[config.mk]
export PLATFORM = ihp-sg13g2
export DESIGN_NAME = spi_tx_fifo
export DESIGN_NICKNAME = d
export VERILOG_FILES = /design/src/rtl/spi_pkg.sv /design/src/rtl/spi_tx_fifo_mem.sv /design/src/rtl/spi_tx_fifo.sv
export SDC_FILE = /design/constraint.sdc
export NUM_CORES = 1
export LEC_CHECK = 0
export BUFFER_PORTS_ARGS = -buffer_cell sg13g2_buf_4
export CORE_ASPECT_RATIO = 0.5
export CORE_MARGIN = 22
export CORE_UTILIZATION = 47
export CTS_CLUSTER_DIAMETER = 100
export DETAILED_ROUTE_END_ITERATION = 7
export PLACE_DENSITY = 0.7
export SETUP_SLACK_MARGIN = 0.1
export SYNTH_ARGS = -nofsm -noshare
export SYNTH_HDL_FRONTEND = slang
export SYNTH_HIERARCHICAL = 1
export SYNTH_SLANG_ARGS = --single-unit
[constraint.sdc]
create_clock -name sclk_tx -period 1.6 [get_ports sclk_tx]
set_input_delay 0.16 -clock sclk_tx [delete_from_list [all_inputs] [get_ports sclk_tx]]
set_output_delay 0.16 -clock sclk_tx [all_outputs]
set_load 0.005 [all_outputs]
[src/rtl/spi_pkg.sv]
// spi_pkg: frame-width encodings and the data mask shared by the SPI transmit and receive paths.
package spi_pkg;
   localparam logic [1:0] DF_8B  = 2'b00;
   localparam logic [1:0] DF_16B = 2'b01;
   localparam logic [1:0] DF_32B = 2'b10;

   function automatic logic [31:0] df_mask(input logic [1:0] df);
      return (df == DF_8B) ? 32'h0000_00ff : (df == DF_16B) ? 32'h0000_ffff : 32'hffff_ffff;
   endfunction
endpackage

[src/rtl/spi_tx_fifo_mem.sv]
// spi_tx_fifo_mem: word storage with a synchronous write port and an asynchronous read port.
module spi_tx_fifo_mem #(
   parameter int DEPTH = 4,
   parameter int AW    = 2
) (
   input  logic          sclk_tx,
   input  logic          we,
   input  logic [AW-1:0] waddr,
   input  logic [31:0]   wdata,
   input  logic [AW-1:0] raddr,
   output logic [31:0]   rdata
);
   logic [31:0] mem [DEPTH];

   always_ff @(posedge sclk_tx)
      if (we) mem[waddr] <= wdata;

   assign rdata = mem[raddr];
endmodule

[src/rtl/spi_tx_fifo.sv]
// spi_tx_fifo: show-ahead transmit FIFO feeding the SPI shifter; define SPI_TX_FIFO_UDR_EN to enable underrun detection.
module spi_tx_fifo
   import spi_pkg::*;
#(
   parameter int DEPTH   = 4,
   parameter int TXE_THR = 1
) (
   input  logic                     sclk_tx,
   input  logic                     spi_tx_rst,
   input  logic                     wr_en,
   input  logic [31:0]              wr_data,
   input  logic [1:0]               df,
   input  logic                     rxonly,
   input  logic                     flush,
   input  logic                     tx_start,
   input  logic                     ovr_clr,
   input  logic                     udr_clr,
   output logic [31:0]              spi_tx_data,
   output logic                     txe,
   output logic                     tx_full,
   output logic [$clog2(DEPTH):0]   tx_level,
   output logic                     ovr,
   output logic                     udr
);
   localparam int AW = $clog2(DEPTH);
   localparam int LW = AW + 1;

   logic [AW-1:0] wr_ptr, rd_ptr;
   logic [LW-1:0] lvl_d;
   logic [31:0]   head;
   logic          empty, pop, push, ovr_set, udr_set;

   assign empty   = (tx_level == '0);
   assign pop     = tx_start & ~rxonly & ~empty;
   assign push    = wr_en & (~tx_full | pop);
   assign ovr_set = wr_en & tx_full & ~pop;
   assign udr_set = tx_start & ~rxonly & empty;
   assign lvl_d   = flush ? '0 : tx_level + LW'(push) - LW'(pop);

   spi_tx_fifo_mem #(.DEPTH(DEPTH), .AW(AW)) u_mem (
      .sclk_tx (sclk_tx),
      .we      (push & ~flush),
      .waddr   (wr_ptr),
      .wdata   (wr_data),
      .raddr   (rd_ptr),
      .rdata   (head)
   );

   assign spi_tx_data = empty ? '0 : head & df_mask(df);

   always_ff @(posedge sclk_tx) begin
      if (spi_tx_rst) begin
         wr_ptr   <= '0;
         rd_ptr   <= '0;
         tx_level <= '0;
         tx_full  <= 1'b0;
         txe      <= 1'b1;
         ovr      <= 1'b0;
      end else begin
         wr_ptr   <= flush ? '0 : wr_ptr + AW'(push);
         rd_ptr   <= flush ? '0 : rd_ptr + AW'(pop);
         tx_level <= lvl_d;
         tx_full  <= (lvl_d == LW'(DEPTH));
         txe      <= (lvl_d <= LW'(TXE_THR));
         ovr      <= ovr_set | (ovr & ~ovr_clr);
      end
   end

`ifdef SPI_TX_FIFO_UDR_EN
   always_ff @(posedge sclk_tx)
      udr <= spi_tx_rst ? 1'b0 : udr_set | (udr & ~udr_clr);
`else
   logic unused_udr;
   assign unused_udr = udr_clr | udr_set;
   assign udr        = 1'b0;
`endif
endmodule

; After elaboration in Yosys (flattened, before gate mapping)
; Memories as Yosys holds them, arrays and structs flattened. A register that Yosys moved wholly into a read port is not among the register bits.
; Index checks and enable logic that the tools add are counted.
[word_totals]
rom_bits = 0
mem_count = 1
elab_cells = 40
out_inout_bits = 39
inputBits = 42
latchBits = 0
register_bits = 10
ramBits = 128
[memory_table]
columns = name, words, width, read_ports, rd_clocked_by_memory_dff, wr, line_no
row1 = u_mem.mem, 4, 32, 1, 1, 1, spi_tx_fifo_mem.sv:13  ; logic [31:0] mem [DEPTH];
[classes]
n_shift = 0
multipliers = 0
n_addsub = 4
order_cmp = 1
mux = 7
n_eq_ne = 2
div_mod_pow = 0
n_reduce_logical = 3
bitwise = 16
[op_table]
columns = operator, n
row1 = $mux 32, 3
row2 = $and 32x32->32, 1
row3 = $and 1x1->1, 7
row4 = $not 1->1, 6
row5 = $add 2x1->2, 2
row6 = $add 3x1->3, 1
row7 = $eq 3x3->1 const B, 1
row8 = $le 3x1->1 const B, 1
row9 = $logic_not 3->1, 1
row10 = $mux 3, 1
row11 = $sub 3x1->3, 1
row12 = $eq 2x1->1 const B, 1
row13 = $logic_not 2->1, 1
row14 = $mux 1, 2
row15 = $mux 2, 1
row16 = $or 1x1->1, 2
row17 = $reduce_or 2->1, 1

; Depth between registers and ports, before layout
; Gate-level depths: netlist of the first run.
[depth]
ltp_word = 9
depth_mapped = 8

; Modules after synthesis
; Netlist of the first run, hierarchy kept.
[by_module_without_submodules]
columns = module, area_each_um2, seq_area_each_um2, cells_per_inst, n_inst
row1 = spi_tx_fifo_mem, 10211.4, 6270.6, 317, 1
row2 = spi_tx_fifo, 1420.6, 489.9, 108, 1

; Worst setup path after synthesis of the first run
; No wires, ideal clock.
[synth_timing]
kind = register to register
from = register tx_level[0]
to = memory u_mem.mem[0][0]
setup_slack_ns = 0.195
required_ns = 1.478
setup_time_ns = 0.122
arrival_ns = 1.283
n_path_buf = 2
path_stages_with_launch = 9
cell_sequence = dfrbpq_1 buf_4 or3_2 a21oi_2 nor3_1 inv_4 nor3_2 buf_8 mux2_1
[synth_between]
elab_chain_cells = 8
[synth_lines]
columns = element, line_no
row1 = "start, declared", spi_tx_fifo.sv:21  ; output logic [$clog2(DEPTH):0] tx_level,
row2 = "start signal, assigned", spi_tx_fifo.sv:62  ; tx_level <= lvl_d;
row3 = $logic_not 3->1, spi_tx_fifo.sv:33  ; assign empty = (tx_level == '0);
row4 = $not 1->1, spi_tx_fifo.sv:34  ; assign pop = tx_start & ~rxonly & ~empty;
row5 = $and 1x1->1, spi_tx_fifo.sv:34
row6 = $or 1x1->1, spi_tx_fifo.sv:35  ; assign push = wr_en & (~tx_full | pop);
row7 = $and 1x1->1, spi_tx_fifo.sv:35
row8 = $and 1x1->1, spi_tx_fifo.sv:42  ; .we (push & ~flush),
row9 = $mux 1, spi_tx_fifo_mem.sv:16  ; if (we) mem[waddr] <= wdata;
row10 = $mux 1 (not written as such), spi_tx_fifo_mem.sv:16
row11 = "end, declared", spi_tx_fifo_mem.sv:13
; No other way between the ends.

==> impl_metrics.py, run 1 <==
metrics = {
    "pwr": {
        "power_frac_seq": 0.521,
        "powerDensity_nw_per_um2": 643,
        "pwr-share-clk": 0.412,
        "switchingPower_mw": 1.61,
        "ir_drop_v": 0.00862,
        "swShare": 0.157,
        "comb_power_share": 0.067,
        "p_int_mw": 8.68,
        "leakage_nw": 667,
        "finalPower_mw": 10.3,
    },
    "setup_path": {
        "cp_slowest_cell": "dfrbpq_2",
        "r2r_cells": 7,
        "cp-start-kind": "flop",
        "rr_startpoint": "tx_level[1]",
        "cp_max_fo": 8,
        "critPathCaptureType": "output port",
        "r2r_end": "u_mem/mem[2][20]",
        "worstPathCellList": "buf_2 -> mux4_1 -> and2_1 -> buf_4",
        "cp.arrival_ns": 1.28,
        "critPathRequiredTime_ns": 1.44,
        "critPathMaxStageDelay_ns": 0.27,
        "path_class": "reg2out",
        "ff2ff_setup_slack_ns": 0.23,
    },
    "global_route": {
        "grt_pass1_wl_um": 31500,
        "grt_max_degree": 17,
        "track_usage": 0.0656,
        "gr-usage-metal2": 0.167,
        "globalRoutemetal3Util": 0.103,
        "antenna_found_initial": 0,
        "metal4_usage": 0,
        "top_usage_layer": "Metal2",
        "gr-total-overflow": 0,
        "grt_pass1_vias": 4588,
    },
    "timing": {
        "min_period_ns": 1.44,
        "drv_fanout": 1,
        "rsz0062_at_grt": "true",
        "slew_headroom": 0.901,
        "setup_violations": 0,
        "finalHoldViolCount": 0,
        "max_freq_ghz": 0.696,
        "fin_crit_sh": 0.898,
        "fin_skew_ns": 0.00425,
        "worst_pin_slew_ns": 0.248,
        "slew_viol_final": 0,
        "fin_setup_tns_ns": 0,
    },
    "synth": {
        "avgSynthCellArea_um2": 27.4,
        "synthSimpleGateAreaFrac": 0.0627,
        "yosys-top-cells-area": "dfrbpq_1, mux2_1, mux4_1",
        "synth_xor_area_frac": 0.00250,
        "synth_flop_cell": "dfrbpq_1",
        "ys_ff_latch": 138,
        "syn_area_um2": 11600,
        "yosysWarnings": 4,
        "synth_seq_area_share": 0.581,
        "muxShareOfSynthArea": 0.305,
        "yosys.cell_count.top_type": "dfrbpq_1",
        "yosys.area.top_type_share": 0.581,
        "syn-instance-count": 425,
        "synth_compound_area_frac": 0.0112,
        "synth_commonest_cells": "dfrbpq_1, mux2_1, and2_1",
        "synth_cell_types": 34,
        "synth_comb_area_leader": "multiplexers",
        "yosysTopAreaCell": "dfrbpq_1",
    },
    "min_path": {
        "min-delay-start": "flush",
        "whs_path_depth": 3,
        "holdPathEnd": "tx_full",
        "hold_class": "in2reg",
    },
    "outcome": {
        "failed_checks": "max-fanout violations",
        "status": "finished, violations left",
    },
    "route": {
        "routed_wirelength_um": 19900,
        "ant_nets": 0,
        "routedWlPerCell_um": 26.6,
        "vias": 3976,
        "drc": 0,
        "first_iter_violations": 118,
        "via_per_inst": 5.31,
        "firstDrtPassIters": 4,
    },
    "final_layout": {
        "fillers": 1078,
        "antenna_cells": 0,
        "utilization": 0.657,
        "seq_area_um2": 6770,
        "fin_cells": 749,
        "drive_gt1_frac": 0.236,
        "multi_input_area_um2": 4460,
        "area_growth_pct": 37.6,
        "nets": 783,
    },
    "clock_network": {
        "htreeDepth": 5,
        "root_buffer": "buf_8",
        "cts_buffers": 49,
        "cts_max_path_buffers": 3,
        "clk_pin_slew_ns": 0.03,
        "cts.sinks": 138,
        "cts_tree": "done",
        "clk_latency_ns": 0.36,
    },
    "floorplan": {
        "row_count": 29,
        "die-area_um2": 41400,
        "die_x_um": 266,
        "io_pins": 81,
        "die-height_um": 155,
        "initial_core_util": 0.477,
        "design.core.area_um2": 24400,
        "taps": 0,
    },
    "placement": {
        "port_buffers": 78,
        "place_inst": 654,
        "place.gp.congestion": 0.490,
        "dp_hpwl_um": 14300,
    },
    "flow_run": {
        "drv_cap": 0,
    },
}
[logic make-up (layout without fill, tap and decap cells)]
family	Yosys count	in the layout
AO/OA/AOI/OAI	13	13
XOR/XNOR	2	2
buffers and inverters	34	222
flip-flops	138	138
multiplexers	160	160
other	3	139
AND/OR/NAND/NOR	75	75
[power groups by stage]
stage | Sequential (mW) | Combinational (mW) | Clock (mW)
6_report | 5.36 | 0.689 | 4.24
5_1_grt | 5.40 | 0.751 | 4.44
4_1_cts | 5.37 | 0.684 | 4.27
3_5_place_dp | 5.40 | 0.626 | 0
3_3_place_gp | 5.39 | 0.614 | 0
2_1_floorplan | 5.35 | 0.465 | 0
[layout make-up]
class	instances	area share
Inverter	6	0.00272
Tie cell	139	0.0630
Clock buffer	49	0.0940
Timing Repair Buffer	157	0.136
Clock inverter	10	0.00340
Multi-Input combinational cell	250	0.279
Sequential cell	138	0.423
[sequential cells by signal, indices dropped and copies added (netlist names)]
register / flops
ovr: 1
rd_ptr: 2
tx_full: 1
tx_level: 3
txe: 1
u_mem/mem: 128
wr_ptr: 2
[layout by cell type (no fill, tap or decap), types with 2 or more instances in the layout]
master         netlist  final
a21oi_1              4      4
nor3_2               2      4
nor2_1               9      8
dfrbpq_1           138    135
mux4_1              32     32
nor2b_2              2      2
buf_16               0     16
or2_1                2      2
and4_1               2      2
inv_1                4     14
mux2_1             124    124
nand3_1              8      8
a22oi_1              2      2
buf_8                6     36
inv_4                2      2
mux2_2               4      4
buf_2                9     15
nand2_1              4      4
or3_1                3      3
dfrbpq_2             0      3
buf_4                7     89
dlygate4sd3_1        0     34
nand4_1              3      3
and2_1              33     32
tiehi                2    138
o21ai_1              5      5
buf_1                6     16
[metal layers]
layer / share of wire / wire length [um] / up-vias
Metal1: - / - / 2202
Metal2: 0.57 / 11400 / 1744
Metal3: 0.42 / 8340 / 30
Metal4: 0.0072 / 144 / 0
Metal5: 0 / 0 / -
[how the worst max path moves through the flow]
stage / start / endpoint / cells past startpoint / slack, ns
5_1_grt: rd_ptr[0] / spi_tx_data[21] / 4 / 0.09
6_report: rd_ptr[0] / spi_tx_data[21] / 4 / 0.16
3_3_place_gp: tx_level[1] / u_mem/mem[1][24] / 8 / 0.07
3_5_place_dp: tx_level[1] / u_mem/mem[1][22] / 8 / 0.04
4_1_cts: tx_level[1] / spi_tx_data[21] / 5 / 0.11
2_1_floorplan: tx_level[0] / u_mem/mem[0][0] / 8 / 0.20
[metrics by stage]
stage	instance area, um2	worst slack [ns]	hold slack (ns)
global placement	13800	0.0697	0.297
floorplan	12600	0.195	0.216
global route	16000	0.0877	0.0134
finish	16000	0.162	0.0247
CTS	15900	0.106	0.00193
detailed placement	13800	0.0385	0.300
[worst max-delay path: cells and delay by family, from the launching register on]
family,cells,cell delay (ns)
and+or+nand+nor,1,0.08
DFF,1,0.27
buffers and inverters,2,0.29
muxes,1,0.27
[timing repair]
| item | in CTS | in global routing |
|---|---|---|
| endpoints found under the setup margin | 107 | 88 |
| hold endpoints to repair | 107 | 1 |
| setup buffers | 0 | 2 |
| pin swaps | 0 | 3 |
| gates resized for setup | 7 | 14 |
| hold buffers | 33 | 1 |
No activity file was read; power rests on OpenSTA's default activity.
==> run 2: changes to the inputs <==
--- a/config.mk
+++ b/config.mk
@@ -6,12 +6,14 @@
 export NUM_CORES = 1
 export LEC_CHECK = 0
 export BUFFER_PORTS_ARGS = -buffer_cell sg13g2_buf_4
+export CELL_PAD_IN_SITES_DETAIL_PLACEMENT = 0
+export CELL_PAD_IN_SITES_GLOBAL_PLACEMENT = 1
 export CORE_ASPECT_RATIO = 0.5
 export CORE_MARGIN = 22
 export CORE_UTILIZATION = 47
 export CTS_CLUSTER_DIAMETER = 100
 export DETAILED_ROUTE_END_ITERATION = 7
-export PLACE_DENSITY = 0.7
+export PLACE_DENSITY = 0.8
 export SETUP_SLACK_MARGIN = 0.1
 export SYNTH_ARGS = -nofsm -noshare
 export SYNTH_HDL_FRONTEND = slang
==> impl_metrics.py, run 2 (synthesis gave the netlist of run 1 again) <==
metrics = {
    "timing": {
        "rsz0062_at_grt": "true",
        "min_period_ns": 1.44,
        "finalHoldViolCount": 0,
        "fin_crit_sh": 0.898,
        "fin_setup_tns_ns": 0,
        "setup_violations": 0,
        "fin_skew_ns": 0.00822,
        "slew_viol_final": 0,
        "worst_pin_slew_ns": 0.292,
        "drv_fanout": 1,
        "slew_headroom": 0.884,
        "max_freq_ghz": 0.696,
    },
    "setup_path": {
        "path_buf_inv": 4,
        "path_delay_family": "simple AND/OR/NAND/NOR gates",
        "cp.arrival_ns": 1.28,
        "cp_max_fo": 5,
        "critPathCaptureType": "output port",
        "critPathRequiredTime_ns": 1.44,
        "cp_slowest_cell": "or3_2",
        "worstPathCellList": "or3_2 -> buf_8 -> and2_2 -> buf_8 -> buf_1 -> and2_1 -> buf_4",
        "critPathMaxStageDelay_ns": 0.20,
        "path_class": "reg2out",
        "cp-start-kind": "flop",
        "cp_common_cell": "buf_8",
    },
    "route": {
        "routed_wirelength_um": 20100,
        "firstDrtPassIters": 4,
        "vias": 3998,
        "first_iter_violations": 134,
        "wl_metal3_um": 8660,
        "drc": 0,
        "ant_nets": 0,
        "wl_metal4_um": 176,
        "wl_metal2_um": 11300,
        "routedWlPerCell_um": 26.7,
        "via_per_inst": 5.30,
    },
    "global_route": {
        "grt_max_degree": 17,
        "grt_pass1_vias": 4545,
        "gr-total-overflow": 0,
        "track_usage": 0.0659,
        "grt_pass1_wl_um": 31600,
        "antenna_found_initial": 0,
    },
    "clock_network": {
        "clk_latency_ns": 0.37,
        "cts_buffers": 49,
        "clk_pin_slew_ns": 0.02,
        "htreeDepth": 5,
        "root_buffer": "buf_8",
        "cts.sinks": 138,
        "cts_tree": "done",
        "cts_max_path_buffers": 3,
    },
    "pwr": {
        "p_int_mw": 8.68,
        "comb_power_share": 0.068,
        "swShare": 0.156,
        "power_frac_seq": 0.522,
        "switchingPower_mw": 1.60,
        "leakage_nw": 660,
        "ir_drop_v": 0.0153,
        "pwr-share-clk": 0.410,
        "powerDensity_nw_per_um2": 639,
    },
    "floorplan": {
        "die_x_um": 266,
        "initial_core_util": 0.477,
        "die-area_um2": 41400,
        "io_pins": 81,
        "taps": 0,
        "die-height_um": 155,
        "design.core.area_um2": 24400,
        "row_count": 29,
    },
    "placement": {
        "dp_hpwl_um": 14400,
        "place.gp.congestion": 0.490,
        "placed_area_um2": 13800,
        "port_buffers": 78,
    },
    "outcome": {
        "status": "finished, violations left",
        "failed_checks": "max-fanout violations",
    },
    "min_path": {
        "hold_class": "in2reg",
    },
    "final_layout": {
        "postLayoutCellArea_um2": 16100,
        "most-common-layout-cells": "tiehi, dfrbpq_1, mux2_1",
        "regMostFlops": "u_mem/mem",
        "area_growth_pct": 38.3,
        "final_common_cell": "tiehi",
        "largest_reg_flops": 128,
        "drive_gt1_frac": 0.229,
        "largest_registers": "u_mem/mem x128, tx_level x3",
        "antenna_cells": 0,
        "nets": 788,
    },
    "flow_run": {
        "drv_cap": 0,
    },
}
-- run 2: cell count changes in the layout (fill, tap and decap cells not counted), sizes merged --
cell | previous run | this run
dlygate4sd3 | 34 | 33
buf | 172 | 178
-- run 2: path summary, 6_finish.rpt --
kind / slack [ns] / endpoint / cells past startpoint / from
min reg2reg: 0.31 / u_mem/mem[3][22] / 1 / u_mem/mem[3][22]
max: 0.16 / spi_tx_data[16] / 7 / tx_level[1]
max reg2reg: 0.19 / u_mem/mem[1][31] / 9 / tx_level[0]
min: 0.009 / ovr / 3 / wr_en
-- run 2: final cells by class --
type | instances | area [um2]
fill | 1091 | 8280
clock buffer | 49 | 1500
tie | 139 | 1010
multi-input combinational | 250 | 4460
timing repair buffer | 162 | 2260
sequential | 138 | 6760
inverter | 6 | 43.5
clock inverter | 10 | 54.4
-- run 2: worst reg2reg max path: cells and delay by family, from the launching register on --
kind | cells | stage delay, ns
flops | 1 | 0.20
mux | 1 | 0.17
compound gates | 1 | 0.06
buf+inv | 4 | 0.49
simple gates | 3 | 0.37
-- run 2: layer usage --
layer,track usage,up-vias,part of all wire
Metal1,-,2212,-
Metal3,0.104,27,0.43
Metal4,0,0,0.0087
Metal2,0.167,1759,0.56
Metal5,0,-,0
-- run 2: timing repair --
item | in CTS | in global routing
hold endpoints to repair | 108 | 0
resized for setup | 17 | 9
setup buffers | 2 | 7
hold buffers | 33 | 0
setup endpoints to repair | 31 | 80
pin swaps | 1 | 6
-- run 2: per-stage QoR --
stage          cells  hold WS (ns)   util  setup WS, ns  total power, mW
3_5_place_dp     653         0.304  0.566        0.0441             6.04
3_3_place_gp     653         0.301  0.566        0.0677             6.01
5_1_grt          754       0.00795  0.660        0.0714             10.6
2_1_floorplan    561         0.216      -         0.195             5.81
6_report         754       0.00935  0.660         0.163             10.3
4_1_cts          747     0.0000455  0.655        0.0949             10.3
-- run 2: power groups by stage --
stage	logic [mW]	clock network (mW)	registers, mW
2_1_floorplan	0.465	0	5.35
3_3_place_gp	0.620	0	5.39
3_5_place_dp	0.633	0	5.40
4_1_cts	0.700	4.27	5.37
5_1_grt	0.766	4.43	5.40
6_report	0.703	4.22	5.37
==> run 3: changes to the inputs <==
--- a/config.mk
+++ b/config.mk
@@ -10,7 +10,7 @@
 export CELL_PAD_IN_SITES_GLOBAL_PLACEMENT = 1
 export CORE_ASPECT_RATIO = 0.5
 export CORE_MARGIN = 22
-export CORE_UTILIZATION = 47
+export CORE_UTILIZATION = 45
 export CTS_CLUSTER_DIAMETER = 100
 export DETAILED_ROUTE_END_ITERATION = 7
 export PLACE_DENSITY = 0.8
==> constraint.sdc (replaced) <==
create_clock -name sclk_tx -period 1.3 [get_ports sclk_tx]
set_input_delay 0.13 -clock sclk_tx [delete_from_list [all_inputs] [get_ports sclk_tx]]
set_output_delay 0.13 -clock sclk_tx [all_outputs]
set_load 0.005 [all_outputs]
==> impl_metrics.py, run 3 (synthesis gave the netlist of run 1 again) <==
metrics = {
    "timing": {
        "drv_fanout": 1,
        "worst_pin_slew_ns": 0.244,
        "slew_headroom": 0.903,
        "final.setup.worst_slack_ns": -0.0361,
        "rsz0062_at_grt": "true",
        "fin_skew_ns": 0.00542,
        "fin_crit_sh": 1.03,
        "max_freq_ghz": 0.748,
        "min_period_ns": 1.34,
        "setup_violations": 41,
        "finalHoldViolCount": 0,
        "slew_viol_final": 0,
    },
    "setup_path": {
        "cp.arrival_ns": 1.21,
        "rr_startpoint": "tx_level[0]",
        "r2r_end": "u_mem/mem[2][18]",
        "path_class": "reg2out",
        "critPathCaptureType": "output port",
        "r2r_cells": 10,
        "cp-start-kind": "flop",
        "cp_max_fo": 8,
        "critPathRequiredTime_ns": 1.17,
        "ff2ff_setup_slack_ns": -0.02,
    },
    "placement": {
        "place_inst": 660,
        "place.gp.congestion": 0.480,
        "port_buffers": 78,
        "dp_hpwl_um": 14500,
    },
    "pwr": {
        "leakage_nw": 657,
        "powerDensity_nw_per_um2": 735,
        "ir_drop_v": 0.00510,
    },
    "final_layout": {
        "most-common-layout-cells": "tiehi, dfrbpq_1, mux2_1",
        "final_common_cell": "tiehi",
        "antenna_cells": 0,
        "fin_cells": 784,
        "largest_registers": "u_mem/mem x128, tx_level x3",
        "regMostFlops": "u_mem/mem",
        "utilization": 0.697,
        "area_growth_pct": 49.2,
        "largest_reg_flops": 128,
        "fillers": 1019,
        "nets": 817,
        "drive_gt1_frac": 0.267,
    },
    "min_path": {
        "whs_path_depth": 5,
        "min-delay-start": "tx_start",
        "hold_class": "in2reg",
        "holdPathEnd": "rd_ptr[0]",
    },
    "route": {
        "via_per_inst": 5.19,
        "routedWlPerCell_um": 26.5,
        "ant_nets": 0,
        "first_iter_violations": 163,
        "routed_wirelength_um": 20800,
        "vias": 4069,
        "drc": 0,
        "firstDrtPassIters": 4,
    },
    "global_route": {
        "top_usage_layer": "Metal2",
        "grt_pass1_vias": 4705,
        "metal4_usage": 0,
        "grt_max_degree": 17,
        "gr-usage-metal2": 0.171,
        "antenna_found_initial": 0,
        "track_usage": 0.0661,
        "gr-total-overflow": 0,
        "grt_pass1_wl_um": 32500,
        "globalRoutemetal3Util": 0.102,
    },
    "clock_network": {
        "htreeDepth": 5,
        "cts.sinks": 138,
        "cts_tree": "done",
        "clk_pin_slew_ns": 0.03,
        "clk_latency_ns": 0.36,
        "root_buffer": "buf_8",
        "cts_buffers": 49,
        "cts_max_path_buffers": 3,
    },
    "floorplan": {
        "die-area_um2": 42800,
        "initial_core_util": 0.467,
        "row_count": 29,
        "design.core.area_um2": 24900,
        "taps": 0,
        "die-height_um": 158,
        "die_x_um": 271,
        "io_pins": 81,
    },
    "outcome": {
        "status": "finished, violations left",
        "failed_checks": "max-fanout violations, negative setup slack",
    },
    "flow_run": {
        "drv_cap": 0,
    },
}
==> run 3: changes by cell type in the layout (fill, tap and decap cells not counted), sizes merged <==
cell and delta:
dlygate4sd3 +3, buf +27
==> run 3: layer usage <==
layer / wire length, um / up-vias
Metal1: - / 2275
Metal2: 12100 / 1767
Metal3: 8610 / 23
Metal4: 71 / 4
Metal5: 12 / -
==> run 3: area by class of cell <==
cell class              count  area (um2)  area share
flip-flops and latches    138        6770       0.390
multi-input cells         250        4460       0.257
repair buffers            191        3510       0.202
clock buffers              50        1510      0.0871
tie cells                 139        1010      0.0581
clock inverters            10        54.4     0.00314
inverters                   6        43.5     0.00251
==> run 3: worst max-delay path by stage <==
stage | start | to | slack [ns] | depth (start not counted)
2_1_floorplan | tx_level[0] | u_mem/mem[1][10] | -0.006 | 8
3_3_place_gp | tx_start | u_mem/mem[3][13] | 0.03 | 9
3_5_place_dp | tx_start | u_mem/mem[2][10] | 0.01 | 9
4_1_cts | tx_level[1] | spi_tx_data[26] | -0.08 | 6
5_1_grt | tx_level[2] | spi_tx_data[22] | -0.11 | 6
6_report | tx_level[0] | spi_tx_data[26] | -0.04 | 6
==> run 3: repair_timing <==
item / 4_1_cts / 5_1_grt
setup endpoints to repair: 114 / 163
resized for setup: 61 / 14
pin swaps: 21 / 7
cloned: 0 / 0
endpoints found under the hold margin: 130 / 0
setup buffers: 23 / 5
hold buffers: 36 / 0
==> run 3: stage by stage <==
stage	hold WS, ns	power [mW]	setup slack [ns]	area (um2)	setup TNS, ns
floorplan	0.186	7.15	-0.00599	12700	-0.180
global placement	0.273	7.43	0.0331	14100	0
detailed placement	0.276	7.45	0.0124	14100	0
CTS	0.0399	12.8	-0.0818	17200	-1.78
global route	0.0606	13.1	-0.109	17400	-8.65
finish	0.0566	12.8	-0.0361	17400	-0.640
==> run 3: critical path, cell delays in order (launching register included) <==
cell	delay (ns)
dfrbpq_2	0.18
or3_2	0.19
buf_8	0.08
and2_2	0.14
buf_8	0.11
and2_1	0.08
buf_4	0.07
==> run 3: power breakdown <==
part / switching [mW] / internal [mW] / total, mW
Combinational: 0.279 / 0.661 / 0.941
Sequential: 0.182 / 6.43 / 6.61
Clock: 1.53 / 3.67 / 5.20
